==> src/rtl/segment_register_file_pkg.sv <==
// ---------------------------------------------------------------------------
// segment_register_file_pkg
//   Shared segment select codes and default widths for segment_register_file.
//   Revision: 1.0
// ---------------------------------------------------------------------------
`default_nettype none
`timescale 1ns/1ps

package segment_register_file_pkg;

  localparam int c_DEF_DATA_W    = 16;
  localparam int c_DEF_NUM_SEG   = 4;
  localparam int c_DEF_SEL_W     = 2;
  localparam int c_DEF_SEG_SHIFT = 4;
  localparam int c_DEF_PADDR_W   = 20;

  localparam logic [c_DEF_SEL_W-1:0] SEG_CS = 2'd0;
  localparam logic [c_DEF_SEL_W-1:0] SEG_DS = 2'd1;
  localparam logic [c_DEF_SEL_W-1:0] SEG_SS = 2'd2;
  localparam logic [c_DEF_SEL_W-1:0] SEG_ES = 2'd3;

endpackage

`default_nettype wire

==> src/rtl/segment_register_file_seg_xlat_stage.sv <==
// ---------------------------------------------------------------------------
// seg_xlat_stage
//   Registered segment:offset to physical address stage (base<<SHIFT + offset).
//   SEG_LIMIT_CHECK_EN adds a registered offset-over-limit fault flag.
//   Revision: 1.0
// ---------------------------------------------------------------------------
`default_nettype none
`timescale 1ns/1ps

module seg_xlat_stage
  import segment_register_file_pkg::*;
#(
  parameter int DATA_W    = c_DEF_DATA_W,
  parameter int SEG_SHIFT = c_DEF_SEG_SHIFT,
  parameter int PADDR_W   = c_DEF_PADDR_W
) (
  input  logic               clk,
  input  logic               reset,
  input  logic               xlat_valid,
  input  logic [DATA_W-1:0]  xlat_base,
  input  logic [DATA_W-1:0]  xlat_offset,
`ifdef SEG_LIMIT_CHECK_EN
  input  logic [DATA_W-1:0]  xlat_limit,
  output logic               xlat_fault,
`endif
  output logic               xlat_out_valid,
  output logic [PADDR_W-1:0] xlat_paddr
);

  // Sum is formed at least PADDR_W wide, then truncated so overflow wraps.
  localparam int c_SUM_W = (DATA_W + SEG_SHIFT > PADDR_W) ? (DATA_W + SEG_SHIFT) : PADDR_W;

  logic [c_SUM_W-1:0] w_shifted;
  logic [c_SUM_W-1:0] w_sum;
  logic               r_valid;
  logic [PADDR_W-1:0] r_paddr;

  assign w_shifted = c_SUM_W'(xlat_base) << SEG_SHIFT;
  assign w_sum     = w_shifted + c_SUM_W'(xlat_offset);

  always_ff @(posedge clk or posedge reset) begin
    if (reset) begin
      r_valid <= 1'b0;
      r_paddr <= '0;
    end else begin
      r_valid <= xlat_valid;
      if (xlat_valid) begin
        r_paddr <= w_sum[PADDR_W-1:0];
      end
    end
  end

  assign xlat_out_valid = r_valid;
  assign xlat_paddr     = r_paddr;

`ifdef SEG_LIMIT_CHECK_EN
  logic r_fault;

  always_ff @(posedge clk or posedge reset) begin
    if (reset) begin
      r_fault <= 1'b0;
    end else begin
      r_fault <= xlat_valid & (xlat_offset > xlat_limit);
    end
  end

  assign xlat_fault = r_fault;
`endif

endmodule

`default_nettype wire

==> src/rtl/segment_register_file.sv <==
// ---------------------------------------------------------------------------
// segment_register_file
//   Bank of segment registers with shadow save/restore and a registered
//   address translation stage. SEG_LIMIT_CHECK_EN adds per-segment limits.
//   Revision: 1.0
// ---------------------------------------------------------------------------
`default_nettype none
`timescale 1ns/1ps

module segment_register_file
  import segment_register_file_pkg::*;
#(
  parameter int DATA_W    = c_DEF_DATA_W,
  parameter int NUM_SEG   = c_DEF_NUM_SEG,
  parameter int SEL_W     = c_DEF_SEL_W,
  parameter int SEG_SHIFT = c_DEF_SEG_SHIFT,
  parameter int PADDR_W   = c_DEF_PADDR_W
) (
  input  logic               clk,
  input  logic               reset,
  input  logic               load_seg,
  input  logic [SEL_W-1:0]   seg_wr_sel,
  input  logic [DATA_W-1:0]  seg_data_in,
  input  logic [SEL_W-1:0]   seg_rd_sel,
  output logic [DATA_W-1:0]  seg_data_out,
  input  logic               save_segs,
  input  logic               restore_segs,
`ifdef SEG_LIMIT_CHECK_EN
  input  logic               load_limit,
  output logic               xlat_fault,
`endif
  input  logic               xlat_valid,
  input  logic [SEL_W-1:0]   xlat_seg,
  input  logic [DATA_W-1:0]  xlat_offset,
  output logic               xlat_out_valid,
  output logic [PADDR_W-1:0] xlat_paddr
);

  logic [DATA_W-1:0] r_active [NUM_SEG];
  logic [DATA_W-1:0] r_shadow [NUM_SEG];
  logic [DATA_W-1:0] w_xlat_base;

  // Save reads pre-edge active values, so save+restore is a true swap and
  // a concurrent load never lands in the shadow bank.
  always_ff @(posedge clk or posedge reset) begin
    if (reset) begin
      for (int i = 0; i < NUM_SEG; i++) begin
        r_active[i] <= '0;
        r_shadow[i] <= '0;
      end
    end else begin
      for (int i = 0; i < NUM_SEG; i++) begin
        if (load_seg && (seg_wr_sel == SEL_W'(i))) begin
          r_active[i] <= seg_data_in;
        end else if (restore_segs) begin
          r_active[i] <= r_shadow[i];
        end
        if (save_segs) begin
          r_shadow[i] <= r_active[i];
        end
      end
    end
  end

`ifdef SEG_LIMIT_CHECK_EN
  logic [DATA_W-1:0] r_limit        [NUM_SEG];
  logic [DATA_W-1:0] r_limit_shadow [NUM_SEG];
  logic [DATA_W-1:0] w_xlat_limit;

  always_ff @(posedge clk or posedge reset) begin
    if (reset) begin
      for (int i = 0; i < NUM_SEG; i++) begin
        r_limit[i]        <= '1;
        r_limit_shadow[i] <= '1;
      end
    end else begin
      for (int i = 0; i < NUM_SEG; i++) begin
        if (load_limit && (seg_wr_sel == SEL_W'(i))) begin
          r_limit[i] <= seg_data_in;
        end else if (restore_segs) begin
          r_limit[i] <= r_limit_shadow[i];
        end
        if (save_segs) begin
          r_limit_shadow[i] <= r_limit[i];
        end
      end
    end
  end

  // Out-of-range selects see an all-ones limit and therefore never fault.
  always_comb begin
    w_xlat_limit = '1;
    for (int i = 0; i < NUM_SEG; i++) begin
      if (xlat_seg == SEL_W'(i)) begin
        w_xlat_limit = r_limit[i];
      end
    end
  end
`endif

  // Out-of-range selects read as zero on both the read port and the base.
  always_comb begin
    seg_data_out = '0;
    w_xlat_base  = '0;
    for (int i = 0; i < NUM_SEG; i++) begin
      if (seg_rd_sel == SEL_W'(i)) begin
        seg_data_out = r_active[i];
      end
      if (xlat_seg == SEL_W'(i)) begin
        w_xlat_base = r_active[i];
      end
    end
  end

  seg_xlat_stage #(
    .DATA_W    (DATA_W),
    .SEG_SHIFT (SEG_SHIFT),
    .PADDR_W   (PADDR_W)
  ) u_xlat (
    .clk            (clk),
    .reset          (reset),
    .xlat_valid     (xlat_valid),
    .xlat_base      (w_xlat_base),
    .xlat_offset    (xlat_offset),
`ifdef SEG_LIMIT_CHECK_EN
    .xlat_limit     (w_xlat_limit),
    .xlat_fault     (xlat_fault),
`endif
    .xlat_out_valid (xlat_out_valid),
    .xlat_paddr     (xlat_paddr)
  );

endmodule

`default_nettype wire

==> config.mk <==
export PLATFORM = ihp-sg13g2
export DESIGN_NAME = segment_register_file
export DESIGN_NICKNAME = d
export VERILOG_FILES = /design/src/rtl/segment_register_file_pkg.sv /design/src/rtl/segment_register_file_seg_xlat_stage.sv /design/src/rtl/segment_register_file.sv
export SDC_FILE = /design/constraint.sdc
export NUM_CORES = 1
export LEC_CHECK = 0
export BUFFER_PORTS_ARGS = -buffer_cell sg13g2_buf_1
export CAP_MARGIN = 25
export CORE_MARGIN = 25
export CORE_UTILIZATION = 25
export CTS_CLUSTER_DIAMETER = 150
export CTS_CLUSTER_SIZE = 4
export DETAILED_ROUTE_END_ITERATION = 12
export MAX_ROUTING_LAYER = Metal4
export PLACE_DENSITY_LB_ADDON = 0.05
export SKIP_LAST_GASP = 1
export SLEW_MARGIN = 0
export SYNTH_ARGS = -nofsm -noshare
export SYNTH_HDL_FRONTEND = slang
export SYNTH_SLANG_ARGS = --single-unit
export TNS_END_PERCENT = 50
==> constraint.sdc <==
create_clock -name clk -period 3.6 [get_ports clk]
set_clock_uncertainty 0.05 [all_clocks]
set_input_delay 0.72 -clock clk [delete_from_list [all_inputs] [get_ports clk]]
set_output_delay 0.72 -clock clk [all_outputs]
set_load 0.1 [all_outputs]
==> ihp-sg13g2_excerpts/config.mk <==
# Some lines of ihp-sg13g2/config.mk
# A value set with ?= is a default, which the design's own settings replace.
export DONT_USE_CELLS += \
sg13g2_lgcp_1 \
sg13g2_sighold \
sg13g2_slgcp_1 \
sg13g2_dfrbp_2
export IO_PLACER_V ?= Metal2
export IO_PLACER_H ?= Metal3
export MIN_ROUTING_LAYER    ?= Metal2
export MAX_ROUTING_LAYER    ?= Metal5
==> ihp-sg13g2_excerpts/tech.lef <==
# Some lines of ihp-sg13g2/lef/sg13g2_tech.lef
LAYER Metal1
  TYPE ROUTING ;
  DIRECTION HORIZONTAL ;
  PITCH 0.42 ;
  WIDTH 0.16 ;
END Metal1
LAYER Metal2
  TYPE ROUTING ;
  DIRECTION VERTICAL ;
  PITCH 0.48 ;
  WIDTH 0.20 ;
END Metal2
LAYER Metal3
  TYPE ROUTING ;
  DIRECTION HORIZONTAL ;
  PITCH 0.42 ;
  WIDTH 0.20 ;
END Metal3
LAYER Metal4
  TYPE ROUTING ;
  DIRECTION VERTICAL ;
  PITCH 0.48 ;
  WIDTH 0.20 ;
END Metal4
LAYER Metal5
  TYPE ROUTING ;
  DIRECTION HORIZONTAL ;
  PITCH 0.42 ;
  WIDTH 0.20 ;
END Metal5
# Some lines of ihp-sg13g2/lef/sg13g2_stdcell.lef
SITE CoreSite
  CLASS CORE ;
  SIZE 0.48 BY 3.78 ;
END CoreSite
==> ihp-sg13g2_excerpts/setRC.tcl <==
# Some lines of ihp-sg13g2/setRC.tcl
# Resistance in kohm and capacitance in pF, per um of wire. Final timing uses extracted values instead.
set_layer_rc -layer Metal2 -resistance 2.53519E-03 -capacitance 1.69121E-04
set_layer_rc -layer Metal3 -resistance 1.54329E-03 -capacitance 1.82832E-04
set_layer_rc -layer Metal4 -resistance 6.31424E-04 -capacitance 1.66454E-04
set_layer_rc -layer Metal5 -resistance 6.84051E-04 -capacitance 8.57431E-05
set_wire_rc -signal -resistance 2.07259E-03 -capacitance 1.73072E-04
set_wire_rc -clock -resistance 2.48603E-03 -capacitance 1.44812E-04
==> ihp-sg13g2_excerpts/cells.lib <==
/* Excerpt of the cell library that the flow read, with its values unchanged. It holds, for a
   selection of cell families, the type with the most instances after synthesis of the first run.
   Some cells of the worst setup path after synthesis of the first run are included. Delay tables
   are given for some arcs of that path. Where several tables fit an arc's edges, the slowest sets
   its delay; tables that set no delay on this path are left out. The other tables are samples, cut
   to their first index points. Everything else is left out. */
/* ihp-sg13g2/lib/sg13g2_stdcell_typ_1p20V_25C.lib */
library (sg13g2_stdcell_typ_1p20V_25C) {
  delay_model : table_lookup;
  capacitive_load_unit (1,pf);
  leakage_power_unit : "1pW";
  time_unit : "1ns";
  voltage_unit : "1V";
  nom_temperature : 25;
  nom_voltage : 1.2;
  operating_conditions (sg13g2_stdcell_typ_1p20V_25C) {
    process : 1;
    temperature : 25;
    voltage : 1.2;
  }
  lu_table_template (TIMING_DELAY_7x7ds1) {
    variable_1 : input_net_transition;
    variable_2 : total_output_net_capacitance;
  }
  power_lut_template (passive_POWER_7x1ds1) {
    variable_1 : input_transition_time;
  }
  cell (sg13g2_a21oi_1) {
    area : 9.072;
    cell_leakage_power : 114.477;
    pin (Y) {
      direction : "output";
      function : "!((A1*A2)+B1)";
    }
    pin (A1) {
      direction : "input";
      capacitance : 0.00301392;
    }
    pin (A2) {
      direction : "input";
      capacitance : 0.00304949;
    }
    pin (B1) {
      direction : "input";
      capacitance : 0.00287829;
    }
  }
  cell (sg13g2_buf_1) {
    area : 7.2576;
    cell_leakage_power : 110.317;
    pin (X) {
      direction : "output";
      function : "A";
      timing () {
        related_pin : "A";
        timing_sense : positive_unate;
        timing_type : combinational;
        cell_rise (TIMING_DELAY_7x7ds1) {
          index_1 ("0.0186, 0.0966, 0.174, 0.3294, 0.6408, 1.263, 2.5074");
          index_2 ("0.001, 0.0234, 0.039, 0.0648, 0.108, 0.18, 0.3");
          values ( \
            "0.0497009, 0.115315, 0.158891, 0.230819, 0.350969, 0.551218, 0.884669", \
            "0.0829743, 0.149228, 0.192875, 0.26469, 0.385024, 0.585176, 0.91895", \
            "0.103788, 0.170779, 0.214343, 0.286279, 0.406452, 0.606907, 0.940268", \
            "0.132908, 0.202704, 0.246186, 0.317797, 0.437829, 0.63809, 0.971759", \
            "0.172056, 0.249008, 0.292117, 0.363637, 0.483223, 0.683356, 1.01661", \
            "0.224761, 0.315172, 0.358203, 0.429152, 0.5489, 0.747993, 1.08054", \
            "0.295565, 0.406667, 0.45348, 0.525325, 0.64542, 0.845755, 1.1786" \
          );
        }
      }
    }
    pin (A) {
      direction : "input";
      capacitance : 0.00226339;
    }
  }
  cell (sg13g2_dfrbpq_1) {
    area : 48.9888;
    cell_leakage_power : 510.516;
    pin (Q) {
      direction : "output";
      function : "IQ";
    }
    pin (CLK) {
      direction : "input";
      capacitance : 0.00276968;
      internal_power () {
        rise_power (passive_POWER_7x1ds1) {
          index_1 ("0.0186, 0.0966");
          values ( \
            "0.0110468, 0.0106605" \
          );
        }
      }
    }
    pin (D) {
      direction : "input";
      capacitance : 0.00141962;
    }
    pin (RESET_B) {
      direction : "input";
      capacitance : 0.00508666;
    }
    ff (IQ,IQN) {
      clear : "RESET_B'";
      clocked_on : "CLK";
      next_state : "D";
    }
  }
  cell (sg13g2_mux2_1) {
    area : 18.144;
    cell_leakage_power : 246.339;
    pin (X) {
      direction : "output";
      function : "(!S*A0)+(S*A1)";
    }
    pin (A0) {
      direction : "input";
      capacitance : 0.00278055;
    }
    pin (A1) {
      direction : "input";
      capacitance : 0.00288461;
    }
    pin (S) {
      direction : "input";
      capacitance : 0.00505031;
    }
  }
  cell (sg13g2_mux4_1) {
    area : 38.1024;
    pin (X) {
      direction : "output";
      function : "(A0*(!S0*!S1))+(A1*(S0*!S1))+(A2*(!S0*S1))+(A3*(S0*S1))";
      timing () {
        related_pin : "S0";
        timing_sense : negative_unate;
        timing_type : combinational;
        when : "(A2 * !A3 * S1)";
        cell_fall (TIMING_DELAY_7x7ds1) {
          index_1 ("0.0186, 0.0966, 0.174, 0.3294, 0.6408, 1.263, 2.5074");
          index_2 ("0.001, 0.0234, 0.039, 0.0648, 0.108, 0.18, 0.3");
          values ( \
            "0.194835, 0.275779, 0.316005, 0.376246, 0.473544, 0.633285, 0.898353", \
            "0.234428, 0.315231, 0.355565, 0.416041, 0.513167, 0.672991, 0.938279", \
            "0.259685, 0.3404, 0.380296, 0.440952, 0.538142, 0.697789, 0.963171", \
            "0.296848, 0.377372, 0.417106, 0.477745, 0.574825, 0.734406, 0.999884", \
            "0.352369, 0.433161, 0.472763, 0.533236, 0.630368, 0.789764, 1.05485", \
            "0.432988, 0.514317, 0.554269, 0.61458, 0.711835, 0.871289, 1.13639", \
            "0.545097, 0.628162, 0.66899, 0.729649, 0.827378, 0.987331, 1.25271" \
          );
        }
      }
    }
    pin (A0) {
      direction : "input";
      capacitance : 0.0027824;
    }
    pin (A1) {
      direction : "input";
      capacitance : 0.00275974;
    }
    pin (A2) {
      direction : "input";
      capacitance : 0.00278105;
    }
    pin (A3) {
      direction : "input";
      capacitance : 0.00284281;
    }
    pin (S0) {
      direction : "input";
      capacitance : 0.00824878;
    }
    pin (S1) {
      direction : "input";
      capacitance : 0.00501805;
    }
  }
  cell (sg13g2_nor2b_1) {
    area : 9.072;
    cell_leakage_power : 130.258;
    pin (Y) {
      direction : "output";
      function : "!(A+!B_N)";
    }
    pin (A) {
      direction : "input";
      capacitance : 0.00292348;
    }
    pin (B_N) {
      direction : "input";
      capacitance : 0.00226593;
    }
  }
}
=== The excerpt's cells in the synthesized netlist of the first run ===
{| class="wikitable"
|+ Cells by type
! cell type !! count !! total area (sq um)
|-
| dfrbpq_1 || 149 || 7299.3
|-
| a21oi_1 || 113 || 1025.1
|-
| mux2_1 || 73 || 1324.5
|-
| nor2b_1 || 65 || 589.7
|-
| buf_1 || 44 || 319.3
|-
| mux4_1 || 31 || 1181.2
|-
| types not in the excerpt (25) || 208 || 1983.1
|-
| all cells || 683 || 13722.2
|}

=== Worst setup path after synthesis of the first run, arc by arc ===
OpenSTA, ideal clock, no wires.

* Path kind: input -> output
* Input arrival: 0.7200 ns

{| class="wikitable"
|+ Arcs
! cell type !! pins !! transitions !! input transition (ns) !! fanout !! load (pF) !! cell delay (ns)
|-
| buf_1 || A to X || rise to rise || 0.0000 || 7 || 0.0613 || 0.2129
|-
| buf_1 || A to X || rise to rise || 0.2566 || 10 || 0.0698 || 0.3168
|-
| mux4_1 || S0 to X || rise to fall || 0.2914 || 1 || 0.1000 || 0.5479
|}

* Arrival time: 1.7976 ns
* Required time: 2.8300 ns
* Slack: 1.0324 ns

==> flow_summary_export.csv, run 1 <==
group,metric,value,unit
final_layout,n_antenna_cell,0,
critical_path,worstPathMaxFanout,6,
die,design.core.area,0.0539,mm²
yosys,synth_top_area_share,53.2,%
yosys,ys_ff_latch,149,
die,nWellTaps,0,
power,p_leak,2450,nW
die,dieArea,0.0808,mm²
routing,drtIter0Drc,264,
yosys,synth_top_cells_by_count,"dfrbpq_1, a21oi_1, mux2_1, nor2b_1, nor2_1",
timing,finalCriticalPeriod,2.73,ns
timing,finalSetupTns,0,ns
clocking,root_buffer,"buf_8",
timing,setup_viol,0,
critical_path,crit_top_cell,"buf_1",
yosys,yosysMostFrequentCell,"dfrbpq_1",
die,rows,61,
final_layout,area_growth,17.2,%
critical_path,cp-end-kind,"output port",
die,pin_count,81,
place,pre_cts_slack,0.554,ns
routing,wl_per_cell,37.0,µm
power,peakVddDrop,2.93,mV
global_routing,grt.overflow.total,0,
global_routing,grt_pass1_vias,5999,
yosys,synthMuxAreaShare,18.3,%
timing,layout_worst_path_cycle_share,75.8,%
yosys,synth_seq_area_share,53.2,%
routing,detail-route-antenna-nets,0,
timing,max-slew-margin-rel,76.9,%
worst_hold_path,holdCritPathClass,"reg -> reg",
clocking,cts_hold_buf,0,
final_layout,nNetsFinal,895,
power,p_per_area,374,mW/mm²
timing,max_clock_freq,366,MHz
clocking,cts-htree-levels,5,
clocking,postCtsSetupBuffers,0,
yosys,yosysWarnings,1,
yosys,synth-compound-area-share,11.1,%
final_layout,final_layout_size_suffix_gt1_share,6.74,%
routing,wl,31800,µm
clocking,cts.sinks,149,
yosys,synth_simple_gate_area_share,11.4,%
critical_path,slowest_stage,"mux4_1",
place,portBuffers,80,
die,initial_core_util,25.5,%
final_layout,nFillCells,3567,
critical_path,r2r_setup_slack,1.48,ns
die,die_x,284,µm
yosys,syn-cell-area,0.0137,mm²
die,chipHeight,284,µm
timing,finalMaxSlewViolations,0,
timing,fin_ws,0.870,ns
critical_path,max_stage_delay,0.35,ns
critical_path,crit_chain,"buf_1 > buf_1 > mux4_1 > buf_1",
timing,final_hold_viol_count,0,
clocking,clk_pin_slew,0.03,ns
status,status,"complete, but fails checks",
yosys,yosysTopAreaCell,"dfrbpq_1",
yosys,synth-xor-area-share,2.75,%
yosys,synth_top_flop_cell,"dfrbpq_1",
place,place_congestion,0.635,
yosys,synth_comb_area_leader,"multiplexers",
clocking,ctsResizeCount,0,
global_routing,grt_pass1_wl,47100,µm
yosys,synthCells,683,
global_routing,antenna_found_initial,0,
global_routing,grt_max_degree,17,
clocking,cts_tree,"built",
critical_path,path_class,"in -> out",
yosys,synth_nets,727,
place,post-dp-hpwl,24700,µm
routing,dr.pass1.iters,4,
critical_path,crit_required,2.83,ns
clocking,cts_buffer_depth,3,
clocking,cts_buffers,49,
timing,tightest_slew,0.580,ns
routing,via_per_inst,6.44,
global_routing,grt_usage,7.25,%
run,max_cap_viol_count,0,
status,failed_checks,"max-fanout violations",
clocking,clk_latency,0.38,ns
yosys,ys_types,31,
yosys,avgSynthCellArea,20.1,µm²
routing,via_count,5535,
timing,rsz0062_at_grt,"no",
critical_path,critPathLaunchType,"input pin",
critical_path,arrival,1.96,ns
yosys,synth_area_leaders,"dfrbpq_1, mux2_1, mux4_1",
routing,route.detailed.drc,0,
final_layout,fin_util,29.8,%
timing,drv_fanout,1,
logic make-up (layout without fill, tap and decap cells):
family / count (synthesis) / after routing
buffers and inverters: 53 / 230
AO/OA/AOI/OAI: 164 / 164
flip-flops: 149 / 149
multiplexers: 104 / 104
XOR/XNOR: 26 / 26
AND/OR/NAND/NOR: 187 / 187
worst paths after layout:
path,from,end,cells after the start
worst max register to register,r_active[48],u_xlat.xlat_paddr[19],10
worst max-delay path,seg_rd_sel[0],seg_data_out[11],4
worst min register to register,u_xlat.xlat_paddr[6],u_xlat.xlat_paddr[6],2
worst min-delay path,u_xlat.xlat_paddr[6],u_xlat.xlat_paddr[6],2
min in group asynchronous,reset,r_shadow[54],2
max in group asynchronous,reset,u_xlat.xlat_paddr[7],5
routing by layer:
layer / GRT usage (%) / vias to the layer above / wire [µm]
Metal5: - / - / 0
Metal2: 11.7 / 2586 / 15600
Metal3: 9.49 / 47 / 16100
Metal4: 0 / 0 / 184
Metal1: - / 2902 / -
critical path: cells and delay by family:
kind	cells	cell delay (ns)
buffers and inverters	3	0.88
muxes	1	0.35
area by class of cell:
class / count / area (µm²) / share of cell area [%]
Timing Repair Buffer: 165 / 1220 / 7.57
Multi-Input combinational cell: 481 / 5970 / 37.1
Clock buffer: 49 / 1500 / 9.36
Inverter: 5 / 27.2 / 0.169
Clock inverter: 11 / 59.9 / 0.372
Sequential cell: 149 / 7300 / 45.4
flip-flops by register name (all words and copies together), names as in the netlist:
name and cells:
r_active 64, u_xlat.xlat_out_valid 1, u_xlat.xlat_paddr 20, r_shadow 64
placed cells by master, fill, tap and decap left out, types with 2 or more instances in the layout:
cell / netlist / final
buf_1: 44 / 162
buf_2: 0 / 2
mux2_1: 73 / 73
buf_16: 1 / 16
nand2b_1: 4 / 4
nor3_1: 7 / 7
o21ai_1: 42 / 42
a21o_2: 2 / 2
nor2b_1: 65 / 65
nand2_1: 38 / 38
inv_1: 5 / 16
or2_1: 3 / 3
a21o_1: 3 / 3
dfrbpq_1: 149 / 149
nand4_1: 3 / 3
xnor2_1: 20 / 20
buf_8: 2 / 34
and2_1: 4 / 4
mux4_1: 31 / 31
nand3_1: 6 / 6
a21oi_1: 113 / 113
xor2_1: 6 / 6
a22oi_1: 2 / 2
nor2_1: 52 / 52
report_power, final:
part	internal, mW	switching [mW]
Clock	1.33	0.603
Combinational	0.412	0.741
Sequential	2.75	0.191
Total	4.48	1.53
stage by stage:
stage / total power [mW] / area, µm² / hold WS, ns / std cells
CTS: 6.08 / 16100 / 0.246 / 860
detailed placement: 4.13 / 14500 / 0.237 / 800
finish: 6.02 / 16100 / 0.241 / 860
floorplan: 3.85 / 13700 / 0.250 / 683
global route: 6.28 / 16100 / 0.246 / 860
global placement: 4.12 / 14500 / 0.236 / 800
Power figures use the tool's default switching activity.
==> run 2: changes to the inputs <==
- clock period: 3.6 -> 2.7 ns (I/O delays scaled with it)
==> run 2 against run 1 <==
- the run still ends with max-fanout violations unresolved
- via count about the same
- combinational power up 35%
- count of clock-buffer cells in the layout unchanged
- final cell count up 0.70%
- global-route usage about the same
- sequential share of layout area down 0.27 points
- register-to-register slack worse by 0.77 ns
- total power up 33%
- utilization up 0.18 points
- critical path type is now in -> reg
==> flow_summary_export.csv, run 2 (synthesis results as in run 1) <==
group,metric,value,unit
status,failed_checks,"max-fanout violations",
clocking,cts_tree,"built",
place,post-dp-hpwl,24800,µm
routing,dr.pass1.iters,4,
place,portBuffers,80,
worst_hold_path,holdCritPathClass,"reg -> reg",
critical_path,path_class,"in -> reg",
die,nWellTaps,0,
die,initial_core_util,25.5,%
die,rows,61,
clocking,root_buffer,"buf_8",
timing,max-slew-margin-rel,81.4,%
routing,via_count,5530,
timing,drv_fanout,1,
clocking,cts.sinks,149,
clocking,clk_pin_slew,0.03,ns
status,status,"complete, but fails checks",
die,die_x,284,µm
critical_path,worstPathMaxFanout,8,
critical_path,arrival,2.37,ns
global_routing,grt.overflow.total,0,
global_routing,antenna_found_initial,0,
timing,setup_viol,0,
timing,finalMaxSlewViolations,0,
final_layout,final_cell_mix,"dfrbpq_1, buf_1, a21oi_1",
routing,route.detailed.drc,0,
global_routing,grt_usage,7.26,%
routing,drtIter0Drc,209,
die,pin_count,81,
timing,finalCriticalPeriod,2.18,ns
global_routing,grt_pass1_wl,47100,µm
timing,finalSetupTns,0,ns
die,design.core.area,0.0539,mm²
timing,layout_worst_path_cycle_share,80.8,%
die,dieArea,0.0808,mm²
timing,final_hold_viol_count,0,
power,p_per_area,496,mW/mm²
global_routing,grt_max_degree,17,
power,peakVddDrop,3.90,mV
routing,detail-route-antenna-nets,0,
critical_path,critPathLaunchType,"input pin",
clocking,cts_buffer_depth,3,
clocking,cts_hold_buf,0,
clocking,clk_latency,0.37,ns
timing,tightest_slew,0.466,ns
timing,max_clock_freq,458,MHz
final_layout,fin_area,0.0162,mm²
critical_path,cp-end-kind,"flip-flop",
final_layout,final_layout_size_suffix_gt1_share,9.12,%
clocking,cts-htree-levels,5,
routing,wl,32000,µm
place,placed_area,0.0146,mm²
final_layout,final_common_cell,"dfrbpq_1",
power,p_leak,2450,nW
final_layout,nNetsFinal,901,
routing,wl_per_cell,36.9,µm
clocking,ctsResizeCount,0,
die,chipHeight,284,µm
clocking,cts_buffers,49,
run,max_cap_viol_count,0,
routing,via_per_inst,6.39,
timing,hold_ws,0.241,ns
clocking,postCtsSetupBuffers,0,
final_layout,area_growth,17.9,%
global_routing,grt_pass1_vias,5952,
power,finalPower,8.03,mW
final_layout,fin_util,30.0,%
critical_path,crit_required,2.89,ns
place,place_congestion,0.643,
timing,rsz0062_at_grt,"no",
final_layout,n_antenna_cell,0,
[run 2: routing by layer]
metal	vias up	wire (µm)	global-route usage, %
Metal5	-	0	-
Metal4	0	172	0
Metal3	32	15700	9.40
Metal2	2578	16100	11.8
Metal1	2920	-	-
[run 2: worst paths after layout]
path	startpoint	to	slack, ns	cells after the start
worst max-delay path	xlat_seg[0]	u_xlat.xlat_paddr[17]	0.52	12
worst min register to register	u_xlat.xlat_paddr[13]	u_xlat.xlat_paddr[13]	0.24	2
worst min-delay path	u_xlat.xlat_paddr[13]	u_xlat.xlat_paddr[13]	0.24	2
worst max register to register	r_active[39]	u_xlat.xlat_paddr[17]	0.71	10
max in group asynchronous	reset	r_active[38]	1.44	5
min in group asynchronous	reset	r_active[42]	0.60	3
[run 2: report_power, final]
| group | internal [mW] | switching, mW |
|---|---|---|
| sequential | 3.66 | 0.251 |
| clock | 1.77 | 0.794 |
| combinational | 0.559 | 0.992 |
| total | 5.99 | 2.04 |
[run 2: final cells by class]
class | count | area (µm²)
Clock buffer | 49 | 1500
Clock inverter | 11 | 59.9
Fill cell | 3558 | 37700
Inverter | 5 | 29.0
Multi-Input combinational cell | 481 | 5970
Sequential cell | 149 | 7300
Timing Repair Buffer | 171 | 1310
[run 2: worst max-delay path, cell delays in order]
cell	delay, ns
buf_1	0.19
buf_2	0.25
mux4_1	0.21
nand2_1	0.08
o21ai_1	0.06
nand2b_1	0.10
a221oi_1	0.18
o21ai_1	0.15
o21ai_1	0.20
nand4_1	0.18
xor2_1	0.13
a21oi_1	0.09
[run 2: metrics by stage]
stage,cells,worst slack [ns]
after detailed placement,806,0.131
after global routing,866,0.311
after floorplan,683,0.492
final,866,0.518
after global placement,806,0.181
after CTS,866,0.478
